--- config.mk ---
export PLATFORM = asap7
export DESIGN_NAME = alu_arbiter_flat
export DESIGN_NICKNAME = d
export VERILOG_FILES = /design/src/rtl/alu_arbiter_if.sv /design/src/rtl/alu_arbiter.sv /design/src/flat_wrapper.sv
export SDC_FILE = /design/constraint.sdc
export NUM_CORES = 1
export LEC_CHECK = 0
export BUFFER_PORTS_ARGS = -buffer_cell BUFx2_ASAP7_75t_R
export CORE_MARGIN = 1.5
export CORE_UTILIZATION = 25
export CORNER = TC
export DETAILED_ROUTE_END_ITERATION = 7
export GPL_ROUTABILITY_DRIVEN = 0
export GPL_TIMING_DRIVEN = 0
export PLACE_DENSITY_LB_ADDON = 0.2
export SYNTH_ARGS = -nofsm -noshare
export SYNTH_HDL_FRONTEND = slang
export SYNTH_SLANG_ARGS = --single-unit
--- constraint.sdc ---
# times in ps, capacitances in fF
create_clock -name clk -period 300 [get_ports clk]
set_clock_uncertainty 15 [all_clocks]
set_input_delay 30 -clock clk [delete_from_list [all_inputs] [get_ports clk]]
set_output_delay 30 -clock clk [all_outputs]
set_load 0.5 [all_outputs]
--- src/rtl/alu_arbiter_if.sv ---
// -----------------------------------------------------------------------------
// alu_arbiter_if
//   Bundles every non-clock signal of alu_arbiter into one bundle: the two
//   requester handshakes, the response bus and the shared-ALU connection.
//
//   slave  : the arbiter's side. It takes the requests and the ALU outputs, and
//            drives the acks, responses and ALU operands.
//   master : the side of the requesters and the ALU (mirror of slave).
//
//   Signals
//     req0/req1, op0/op1, a0/b0, a1/b1   requester handshake and operands
//     ack0/ack1                           one-cycle response strobes
//     rsp_result, rsp_flags, rsp_err      registered response
//     busy                                arbiter not idle
//     alu_a, alu_b, alu_opcode, alu_enable  operands and control to the ALU
//     alu_result, alu_flags               combinational ALU outputs
// -----------------------------------------------------------------------------
interface alu_arbiter_if #(
  parameter int DATA_W = 16
);
  logic              req0;
  logic              req1;
  logic [5:0]        op0;
  logic [5:0]        op1;
  logic [DATA_W-1:0] a0;
  logic [DATA_W-1:0] b0;
  logic [DATA_W-1:0] a1;
  logic [DATA_W-1:0] b1;

  logic              ack0;
  logic              ack1;
  logic [DATA_W-1:0] rsp_result;
  logic [3:0]        rsp_flags;   // {zero, neg, carry, overflow}
  logic              rsp_err;
  logic              busy;

  logic [DATA_W-1:0] alu_a;
  logic [DATA_W-1:0] alu_b;
  logic [5:0]        alu_opcode;
  logic              alu_enable;
  logic [DATA_W-1:0] alu_result;
  logic [3:0]        alu_flags;

  modport slave (
    input  req0, req1, op0, op1, a0, b0, a1, b1, alu_result, alu_flags,
    output ack0, ack1, rsp_result, rsp_flags, rsp_err, busy,
           alu_a, alu_b, alu_opcode, alu_enable
  );

  modport master (
    output req0, req1, op0, op1, a0, b0, a1, b1, alu_result, alu_flags,
    input  ack0, ack1, rsp_result, rsp_flags, rsp_err, busy,
           alu_a, alu_b, alu_opcode, alu_enable
  );
endinterface

--- src/rtl/alu_arbiter.sv ---
// -----------------------------------------------------------------------------
// alu_arbiter
//   Gives two requesters access to one shared combinational ALU. Only one
//   operation is in flight at a time. Each operation takes three cycles:
//   IDLE (the request is sampled), EXEC (the ALU is driven) and DONE (the
//   winner's ack pulses and the response is valid).
//
//   A divide or modulo by zero is trapped. The ALU is never enabled for it.
//   The response reads all-ones with zero flags, and rsp_err is high.
//
//   Ports
//     clk    single clock, rising edge
//     rst_n  asynchronous active-low reset
//     bus    alu_arbiter_if.slave; see the interface header for its signals
//
//   Parameter
//     DATA_W operand/result width. Only 16 is supported, to match the ALU.
//
//   Configuration macro
//     ALU_ARB_FIXED_PRIO_EN  if defined, requester 0 always wins a tie and the
//                            round-robin pointer is not built. If undefined,
//                            ties go to the requester not served last.
// -----------------------------------------------------------------------------

// Opcode encodings. A project-wide alu_ops.v compiled ahead of this file
// takes precedence.
`ifndef ALU_ADD
  `define ALU_ADD 6'h00
`endif
`ifndef ALU_SUB
  `define ALU_SUB 6'h01
`endif
`ifndef ALU_DIV
  `define ALU_DIV 6'h06
`endif
`ifndef ALU_MOD
  `define ALU_MOD 6'h07
`endif

module alu_arbiter #(
  parameter int DATA_W = 16
) (
  input logic         clk,
  input logic         rst_n,
  alu_arbiter_if.slave bus
);

  typedef enum logic [1:0] {
    S_IDLE = 2'd0,
    S_EXEC = 2'd1,
    S_DONE = 2'd2
  } state_t;

  state_t            state;
  logic              win_q;     // latched winner index
  logic              trap_q;    // latched divide/modulo-by-zero
`ifndef ALU_ARB_FIXED_PRIO_EN
  logic              last_q;    // requester served most recently
`endif

  // Candidate for the next operation, chosen from the live request inputs.
  // It is used only on the IDLE edge.
  logic              sel;
  logic [5:0]        sel_op;
  logic [DATA_W-1:0] sel_a;
  logic [DATA_W-1:0] sel_b;
  logic              sel_trap;

  // NOTE: every signal assigned in always_comb gets a default first, so no
  //       path leaves it unassigned and no latch is inferred.
  always_comb begin
    sel = 1'b0;
    if (bus.req0 && bus.req1) begin
`ifdef ALU_ARB_FIXED_PRIO_EN
      sel = 1'b0;
`else
      sel = ~last_q;
`endif
    end else if (bus.req1) begin
      sel = 1'b1;
    end

    sel_op   = sel ? bus.op1 : bus.op0;
    sel_a    = sel ? bus.a1  : bus.a0;
    sel_b    = sel ? bus.b1  : bus.b0;
    sel_trap = ((sel_op == `ALU_DIV) || (sel_op == `ALU_MOD)) &&
               (sel_b == '0);
  end

  // The state, the latched operation and every output are registered in this
  // one block. The ALU operand outputs act as the latch for the operation, so
  // they keep the last latched values through DONE and IDLE.
  // NOTE: sequential state uses non-blocking assignments only. Every register
  //       then updates from values sampled before the edge.
  // NOTE: all state is small control/data registers, so every register has an
  //       asynchronous reset and an abort leaves nothing stale behind.
  always_ff @(posedge clk or negedge rst_n) begin
    if (!rst_n) begin
      state          <= S_IDLE;
      win_q          <= 1'b0;
      trap_q         <= 1'b0;
`ifndef ALU_ARB_FIXED_PRIO_EN
      last_q         <= 1'b1;       // requester 0 wins the first tie
`endif
      bus.ack0       <= 1'b0;
      bus.ack1       <= 1'b0;
      bus.rsp_result <= '0;
      bus.rsp_flags  <= '0;
      bus.rsp_err    <= 1'b0;
      bus.busy       <= 1'b0;
      bus.alu_a      <= '0;
      bus.alu_b      <= '0;
      bus.alu_opcode <= '0;
      bus.alu_enable <= 1'b0;
    end else begin
      case (state)
        S_IDLE: begin
          if (bus.req0 || bus.req1) begin
            state          <= S_EXEC;
            win_q          <= sel;
            trap_q         <= sel_trap;
            bus.alu_a      <= sel_a;
            bus.alu_b      <= sel_b;
            bus.alu_opcode <= sel_op;
            bus.alu_enable <= ~sel_trap;  // a trapped op never reaches the ALU
            bus.busy       <= 1'b1;
          end
        end

        S_EXEC: begin
          state          <= S_DONE;
          bus.alu_enable <= 1'b0;
          if (trap_q) begin
            bus.rsp_result <= {DATA_W{1'b1}};
            bus.rsp_flags  <= 4'b0000;
            bus.rsp_err    <= 1'b1;
          end else begin
            bus.rsp_result <= bus.alu_result;
            bus.rsp_flags  <= bus.alu_flags;
            bus.rsp_err    <= 1'b0;
          end
          bus.ack0 <= ~win_q;
          bus.ack1 <=  win_q;
        end

        S_DONE: begin
          state    <= S_IDLE;
          bus.ack0 <= 1'b0;
          bus.ack1 <= 1'b0;
          bus.busy <= 1'b0;
`ifndef ALU_ARB_FIXED_PRIO_EN
          last_q   <= win_q;
`endif
        end

        default: begin
          state          <= S_IDLE;
          bus.ack0       <= 1'b0;
          bus.ack1       <= 1'b0;
          bus.busy       <= 1'b0;
          bus.alu_enable <= 1'b0;
        end
      endcase
    end
  end

endmodule
--- src/flat_wrapper.sv ---
// flat-port wrapper written by rule: the top's interface ports become plain ports
module alu_arbiter_flat 
#(
  parameter int DATA_W = 16
)
  (clk, rst_n, bus_req0, bus_req1, bus_op0, bus_op1, bus_a0, bus_b0, bus_a1, bus_b1, bus_alu_result, bus_alu_flags, bus_ack0, bus_ack1, bus_rsp_result, bus_rsp_flags, bus_rsp_err, bus_busy, bus_alu_a, bus_alu_b, bus_alu_opcode, bus_alu_enable);
  alu_arbiter_if #(.DATA_W(DATA_W)) bus_i ();
  input logic clk;
  input logic rst_n;
  input wire logic [$bits(bus_i.req0)-1:0] bus_req0;
  input wire logic [$bits(bus_i.req1)-1:0] bus_req1;
  input wire logic [$bits(bus_i.op0)-1:0] bus_op0;
  input wire logic [$bits(bus_i.op1)-1:0] bus_op1;
  input wire logic [$bits(bus_i.a0)-1:0] bus_a0;
  input wire logic [$bits(bus_i.b0)-1:0] bus_b0;
  input wire logic [$bits(bus_i.a1)-1:0] bus_a1;
  input wire logic [$bits(bus_i.b1)-1:0] bus_b1;
  input wire logic [$bits(bus_i.alu_result)-1:0] bus_alu_result;
  input wire logic [$bits(bus_i.alu_flags)-1:0] bus_alu_flags;
  output wire logic [$bits(bus_i.ack0)-1:0] bus_ack0;
  output wire logic [$bits(bus_i.ack1)-1:0] bus_ack1;
  output wire logic [$bits(bus_i.rsp_result)-1:0] bus_rsp_result;
  output wire logic [$bits(bus_i.rsp_flags)-1:0] bus_rsp_flags;
  output wire logic [$bits(bus_i.rsp_err)-1:0] bus_rsp_err;
  output wire logic [$bits(bus_i.busy)-1:0] bus_busy;
  output wire logic [$bits(bus_i.alu_a)-1:0] bus_alu_a;
  output wire logic [$bits(bus_i.alu_b)-1:0] bus_alu_b;
  output wire logic [$bits(bus_i.alu_opcode)-1:0] bus_alu_opcode;
  output wire logic [$bits(bus_i.alu_enable)-1:0] bus_alu_enable;
  assign bus_i.req0 = bus_req0;
  assign bus_i.req1 = bus_req1;
  assign bus_i.op0 = bus_op0;
  assign bus_i.op1 = bus_op1;
  assign bus_i.a0 = bus_a0;
  assign bus_i.b0 = bus_b0;
  assign bus_i.a1 = bus_a1;
  assign bus_i.b1 = bus_b1;
  assign bus_i.alu_result = bus_alu_result;
  assign bus_i.alu_flags = bus_alu_flags;
  assign bus_ack0 = bus_i.ack0;
  assign bus_ack1 = bus_i.ack1;
  assign bus_rsp_result = bus_i.rsp_result;
  assign bus_rsp_flags = bus_i.rsp_flags;
  assign bus_rsp_err = bus_i.rsp_err;
  assign bus_busy = bus_i.busy;
  assign bus_alu_a = bus_i.alu_a;
  assign bus_alu_b = bus_i.alu_b;
  assign bus_alu_opcode = bus_i.alu_opcode;
  assign bus_alu_enable = bus_i.alu_enable;
  alu_arbiter #(.DATA_W(DATA_W)) u_core (.clk(clk), .rst_n(rst_n), .bus(bus_i));
endmodule
; Word level (Yosys, flattened, before mapping)
; Cells that the tools add are included.
[word_totals]
regBits = 68
wordCells = 49
out_inout_bits = 63
in_bits = 100
[classes]
bitwise = 5
eq_ne = 5
n_mux = 16
reduce_logical = 9
[ops]
columns = cell, n
row1 = $mux 16, 3
row2 = $logic_not 16->1, 1
row3 = $eq 6x3->1 const B, 2
row4 = $pmux 1 s2, 4
row5 = $mux 6, 1
row6 = $reduce_and 2->1, 3
row7 = $mux 1, 5
row8 = $not 1->1, 5
row9 = $mux 4, 1
row10 = $pmux 2 s2, 1
row11 = $eq 2x1->1 const B, 1
row12 = $eq 2x2->1 const B, 1
row13 = $logic_and 1x1->1, 2
row14 = $logic_not 2->1, 1
row15 = $logic_or 1x1->1, 2
row16 = $mux 2, 1
row17 = $ne 2x1->1 const B, 1

; Logic depth before layout (Yosys ltp)
; Gate-level depths: netlist of the first run.
[logic_depth]
ltp_word = 9
ltp_mapped = 7
mapped_depth_nobuf = 5

; Worst setup path before layout of the first run
; Ideal clock, no wire load.
[synth_path]
path_kind = reg-to-reg
start = reg u_core.state[0]
end = reg, netlist name u_core.bus.rsp_flags[2]
required_ps = 265.8
n_path_buf = 1
arrival_time_ps = 207.3
path_slack_ps = 58.5
setup_ps = 19.2
synth_period_minus_slack_ps = 241.5
path_stages_with_launch = 7
path_cell_list = DFFASRHQNx1 -> INVx1 -> NAND2x1 -> INVx2 -> BUFx3 -> AND3x1 -> AO21x1
[synth_between]
elab_chain_cells = 1
[synth_rtl]
columns = element, line_no
row1 = from (decl), alu_arbiter.sv:54  ; state_t state;
row2 = from (signal assigned), alu_arbiter.sv:99  ; state <= S_IDLE;
row3 = from (signal assigned), alu_arbiter.sv:119  ; state <= S_EXEC;
row4 = from (signal assigned), alu_arbiter.sv:131  ; state <= S_DONE;
row5 = $eq 2x1->1, alu_arbiter.sv:116  ; case (state)
; Every way passes these cells.
; A chain may end at the register's enable or synchronous reset.

; Worst setup path in the final report of the first run
[layout_path]
start = reg u_core.last_q
end = reg, netlist name u_core.bus.alu_opcode[1]
[layout_between]
elab_chain_cells = 3
[layout_rtl]
columns = element, line_no
row1 = from (decl), alu_arbiter.sv:58  ; logic last_q;
row2 = from (signal assigned), alu_arbiter.sv:152  ; last_q <= win_q;
row3 = $not 1->1, alu_arbiter.sv:77  ; sel = ~last_q;
row4 = $mux 1, alu_arbiter.sv:73  ; if (bus.req0 && bus.req1) begin
row5 = $mux 6, alu_arbiter.sv:83  ; sel_op = sel ? bus.op1 : bus.op0;
; Every way passes these cells.

==> flow_summary_export.csv, run 1 <==
group,metric,value,unit
run_status,outcome,"completed",
clocking,cts_tree,"built",
run,maxCapViolCount,0,
layout,num_antenna_cells,0,
timing,rsz0062_at_grt,"no",
timing,setup_tns,0,ps
synth,ys_seq_elements,68,
detailed_routing,antenna_left,0,
worst_setup_path,timing.critical_path.to_type,"register",
synth,synth_warnings,1,
floorplan,dieWidth,17.53,um
worst_setup_path,critical-path-top-delay-family,"compound AO/OA/AOI/OAI gates",
timing,fin_crit_sh,91.05,%
detailed_routing,drt-wirelength-per-cell,2.027,um
layout,final_area,75.35,um^2
placed_design,dp_hpwl,1.224,mm
global_route,grt_max_degree,69,
timing,min_period,273.2,ps
detailed_routing,drtPass1Iterations,4,
global_route,overflow,0,
timing,holdWs,5.278,ps
detailed_routing,avgViaCountPerCell,5.778,
layout,area_growth,42.76,%
worst_setup_path,path_cells,"INVx2, AO21x2, BUFx3, NAND2x1, OA211x2, BUFx2, AOI21x1",
floorplan,dieArea,307.3,um^2
worst_setup_path,slowest_delay,73,ps
synth,synthCells,396,
detailed_routing,remaining_drc_errors,0,
detailed_routing,vias,4513,
floorplan,coreArea,207.1,um^2
timing,max_freq,3.661,GHz
worst_setup_path,crit_path_top_delay_cell,"DFFASRHQNx1",
detailed_routing,drt_iter0_markers,40,
timing,maxSlewViolCount,0,
worst_setup_path,criticalPathCategory,"reg2reg",
synth,yosysSeqAreaShare,48.84,%
clocking,cts_root_buffer,"BUFx4",
layout,nets,770,
power,vdd_drop_max,3.514,mV
synth,ys_types,26,
synth,avgSynthCellArea,0.1333,um^2
layout,drive_gt1_share,55.56,%
timing,finalHoldViolCount,0,
clocking,clock_sinks,68,
worst_setup_path,cp_max_fo,10,
layout,finalNonFillerCells,781,
placed_design,port-buffer-count,162,
clocking,clk_pin_slew_worst_paths,24,ps
power,design_power_total,1.494,mW
clocking,cts_made_buffers,9,
timing,setup_violations,0,
layout,layout_commonest_cell,"BUFx2",
min_path,hold_path_class,"in2reg",
placed_design,placed_area,70.61,um^2
worst_setup_path,arrival,303,ps
power,p_leak,53.64,nW
clocking,cts_max_path_buffers,2,
placed_design,placed_cells,731,
floorplan,ios,163,
synth,synth.cell_area,52.78,um^2
floorplan,rows,53,
timing,slew_headroom,73.12,%
worst_setup_path,cp-start-kind,"register",
global_route,grt_pass1_wl,2.358,mm
worst_setup_path,cp_num_buf_inv,3,
worst_setup_path,required,330,ps
floorplan,die_h,17.53,um
timing,worstMarginPinSlew,86.02,ps
clocking,htree_levels,3,
power,powerDensity,19820,nW/um^2
clocking,clock_latency,64,ps
detailed_routing,drt_wl_total,1.583,mm
floorplan,start_util,25.49,%
global_route,grt_pass1_vias,4377,
global_route,grtUsageTotal,6.220,%
layout,final_cell_mix,"BUFx2, AND2x2, INVx1",
-- worst reg2reg max path: stages (launching register included) --
cell         delay (ps)
DFFASRHQNx1          73
INVx2                20
AO21x2               34
BUFx3                33
NAND2x1              12
OA211x2              35
BUFx2                21
AOI21x1              11
-- final timing paths --
check	end	cells after the start	slack [ps]	startpoint
max reg2reg	u_core.bus.alu_opcode[1]	7	27	u_core.last_q
min in group asynchronous	u_core.bus.rsp_result[9]	5	10	rst_n
max	u_core.bus.alu_opcode[1]	7	27	u_core.last_q
min reg2reg	u_core.bus.alu_opcode[1]	1	43	u_core.bus.alu_opcode[1]
min	u_core.bus.alu_enable	4	5	bus_req1
max in group asynchronous	u_core.bus.alu_b[10]	6	204	rst_n
-- state kept, by name, summed over array words and instances (netlist names), 2 cells and up --
signal	cells
u_core.bus.rsp_flags	4
u_core.bus.alu_a	16
u_core.state	2
u_core.bus.alu_b	16
u_core.bus.rsp_result	16
u_core.bus.alu_opcode	6
-- report_power, final --
part | leakage [nW] | internal [mW] | total, mW | switching (mW)
Sequential | 12.5 | 0.476 | 0.522 | 0.0460
Clock | 2.19 | 0.0919 | 0.197 | 0.105
Combinational | 38.9 | 0.432 | 0.775 | 0.343
Total | 53.6 | 1.00 | 1.49 | 0.494
-- cells by family (layout without fill, tap and decap cells) --
| kind of cell | Yosys count | in the layout | synth area share (%) |
|---|---|---|---|
| other | 1 | 68 | 0.08287 |
| buffers and inverters | 98 | 310 | 10.19 |
| DFF | 68 | 68 | 48.84 |
| AOI/OAI and AO/OA | 76 | 76 | 15.08 |
| and+or+nand+nor | 153 | 153 | 25.80 |
-- repair_timing --
item                      in CTS  in global routing
hold endpoints to repair      22                 18
setup buffers                  0                  0
hold buffers                  28                  4
resized for setup              0                  0
-- per-stage QoR --
step,setup WS (ps),utilization [%]
after global routing,17.40,36.38
after floorplan,58.55,-
after global placement,37.68,34.10
after detailed placement,37.21,34.10
after CTS,27.06,35.93
final,26.84,36.38
-- cell type report --
type / instances / area [um^2]
fillers: 1098 / 131.7
well taps: 106 / 3.091
inverters: 75 / 3.339
clock buffers: 12 / 1.400
clock inverters: 4 / 0.3645
tie cells: 68 / 2.974
plain buffers: 23 / 2.041
repair buffers: 196 / 14.78
flip-flops and latches: 68 / 25.78
multi-input cells: 229 / 21.58
-- per-layer routing --
layer / wire length (um) / track usage, % / share of wire (%)
M2: 622 / 13.31 / 39
M7: 0 / 0 / 0
M3: 672 / 11.03 / 42
M4: 197 / 3.925 / 12
M5: 90 / 2.598 / 5.7
M6: 0 / 0 / 0
-- cells in the mapped netlist, drive strengths merged --
cell | n | share of area (%)
AND2 | 74 | 12
AND3 | 4 | 0.66
AO21 | 7 | 1.2
AO22 | 1 | 0.25
AO32 | 1 | 0.22
AOI21 | 3 | 0.66
AOI211 | 1 | 0.33
BUF | 23 | 3.9
DFFASRHQN | 68 | 49
INV | 75 | 6.3
NAND2 | 7 | 1.2
OA21 | 56 | 11
OA211 | 4 | 0.88
OAI21 | 2 | 0.44
OAI22 | 1 | 0.28
OR2 | 1 | 0.17
OR3 | 57 | 9.4
OR4 | 8 | 1.5
OR5 | 2 | 0.44
TIEHI | 1 | 0.083
(Power assumes the default switching activity.)
==> run 2, diff against run 1 <==
- CORE_UTILIZATION: 25 -> 35
- REMOVE_ABC_BUFFERS: default -> 1
==> flow_summary_export.csv, run 2 (synthesis results as in run 1) <==
group,metric,value,unit
floorplan,dieArea,233.5,um^2
placed_design,port-buffer-count,162,
detailed_routing,drt_iter0_markers,70,
layout,final_cell_mix,"BUFx2, AND2x2, INVx1",
layout,drive_gt1_share,54.39,%
clocking,cts_root_buffer,"BUFx4",
power,design_power_total,1.465,mW
run_status,outcome,"completed",
global_route,grtUsageTotal,7.511,%
clocking,cts_made_buffers,9,
timing,min_period,284.0,ps
clocking,clock_latency,62,ps
layout,nets,755,
worst_setup_path,cp-start-kind,"register",
detailed_routing,drtPass1Iterations,4,
worst_setup_path,criticalPathCategory,"reg2reg",
floorplan,start_util,35.44,%
clocking,clk_pin_slew_worst_paths,23,ps
worst_setup_path,arrival,314,ps
layout,finalNonFillerCells,750,
timing,rsz0062_at_grt,"no",
worst_setup_path,cp_max_fo,23,
timing,holdWs,2.774,ps
global_route,grt_max_degree,69,
global_route,grt_pass1_wl,2.191,mm
detailed_routing,remaining_drc_errors,0,
global_route,grt_pass1_vias,4262,
clocking,htree_levels,3,
power,vdd_drop_max,4.070,mV
power,powerDensity,19840,nW/um^2
timing,max_freq,3.521,GHz
min_path,hold_path_class,"in2async",
placed_design,dp_hpwl,996.3,um
floorplan,ios,163,
floorplan,coreArea,148.9,um^2
power,p_leak,52.09,nW
layout,num_antenna_cells,0,
worst_setup_path,timing.critical_path.to_type,"register",
floorplan,rows,45,
timing,finalHoldViolCount,0,
global_route,overflow,0,
run,maxCapViolCount,0,
timing,setup_violations,0,
detailed_routing,antenna_left,0,
worst_setup_path,required,330,ps
floorplan,die_h,15.28,um
timing,maxSlewViolCount,0,
timing,worstMarginPinSlew,168.5,ps
detailed_routing,drt-wirelength-per-cell,1.915,um
clocking,clock_sinks,68,
layout,num-fill-cells,833,
detailed_routing,avgViaCountPerCell,5.977,
clocking,cts_max_path_buffers,2,
timing,fin_crit_sh,94.66,%
detailed_routing,vias,4483,
layout,reg_top3,"u_core.bus.alu_a x16, u_core.bus.alu_b x16, u_core.bus.rsp_result x16",
timing,slew_headroom,47.35,%
detailed_routing,drt_wl_total,1.436,mm
clocking,cts_tree,"built",
floorplan,dieWidth,15.28,um
timing,setup_ws,16.01,ps
placed_design,placed_cells,693,
placed_design,place_ws,-186.0,ps
layout,area_growth,39.92,%
layout,layout_commonest_cell,"BUFx2",
==> run 2: changes by cell type in the layout (fill, tap and decap cells not counted), moves of 2 or more <==
cell	delta
BUFx3	-4
BUFx6f	-3
INVx3	+2
BUFx2	-13
OAI21x1	+2
BUFx8	+2
==> run 2: metrics by stage <==
step / utilization [%] / TNS (ps) / instance area, um^2
floorplan: - / -2967 / 53.67
global placement: 45.73 / -6769 / 68.10
detailed placement: 45.86 / -6809 / 68.31
CTS: 48.94 / 0 / 72.89
global route: 49.58 / 0 / 73.85
finish: 49.58 / 0 / 73.85
==> run 2: worst max-delay path: stages (launching register included) <==
cell         delay, ps
DFFASRHQNx1         74
INVx1               35
NAND2x2             40
INVx4               39
AND3x1              31
AO21x1              17
==> run 2: cell type report <==
| class | count | area [um^2] | area share, % |
|---|---|---|---|
| well taps | 90 | 2.624 | 3.554 |
| multi-input cells | 232 | 21.97 | 29.75 |
| tie cells | 68 | 2.974 | 4.028 |
| inverters | 75 | 3.412 | 4.620 |
| clock buffers | 13 | 1.545 | 2.093 |
| clock inverters | 3 | 0.2187 | 0.2962 |
| repair buffers | 199 | 15.18 | 20.55 |
| repair inverters | 2 | 0.1458 | 0.1974 |
| flip-flops and latches | 68 | 25.78 | 34.91 |
==> run 2: path summary, 6_finish.rpt <==
path | start | slack (ps) | to | depth (start not counted)
worst max-delay path | u_core.state[0] | 16 | u_core.bus.rsp_flags[1] | 5
worst min-delay path | rst_n | 3 | u_core.bus.alu_b[4] | 4
worst max register to register | u_core.state[0] | 16 | u_core.bus.rsp_flags[1] | 5
worst min register to register | u_core.bus.alu_opcode[2] | 44 | u_core.bus.alu_opcode[2] | 1
max in group asynchronous | rst_n | 220 | u_core.last_q | 4
min in group clk | bus_alu_result[8] | 11 | u_core.bus.rsp_result[8] | 4
==> run 2: metal layers <==
layer | GRT usage, % | routed length, um | up-vias
M1 | - | - | 1716
M2 | 16.73 | 571 | 2375
M3 | 13.60 | 608 | 317
M4 | 4.038 | 180 | 75
M5 | 2.734 | 75 | 0
M6 | 0 | 0 | 0
M7 | 0 | 0 | -
==> run 2: report_power, final <==
part | switching (mW) | total [mW] | internal [mW]
Combinational | 0.346 | 0.752 | 0.407
Clock | 0.0931 | 0.190 | 0.0970
Sequential | 0.0461 | 0.523 | 0.476
Total | 0.485 | 1.47 | 0.980
==> run 2: what timing repair did <==
| item | 4_1_cts | 5_1_grt |
|---|---|---|
| setup buffers | 2 | 1 |
| pin swaps | 1 | 0 |
| cloned | 5 | 0 |
| endpoints found under the setup margin | 65 | 25 |
| hold buffers | 28 | 3 |
| hold endpoints to repair | 22 | 68 |
| gates resized for setup | 8 | 1 |
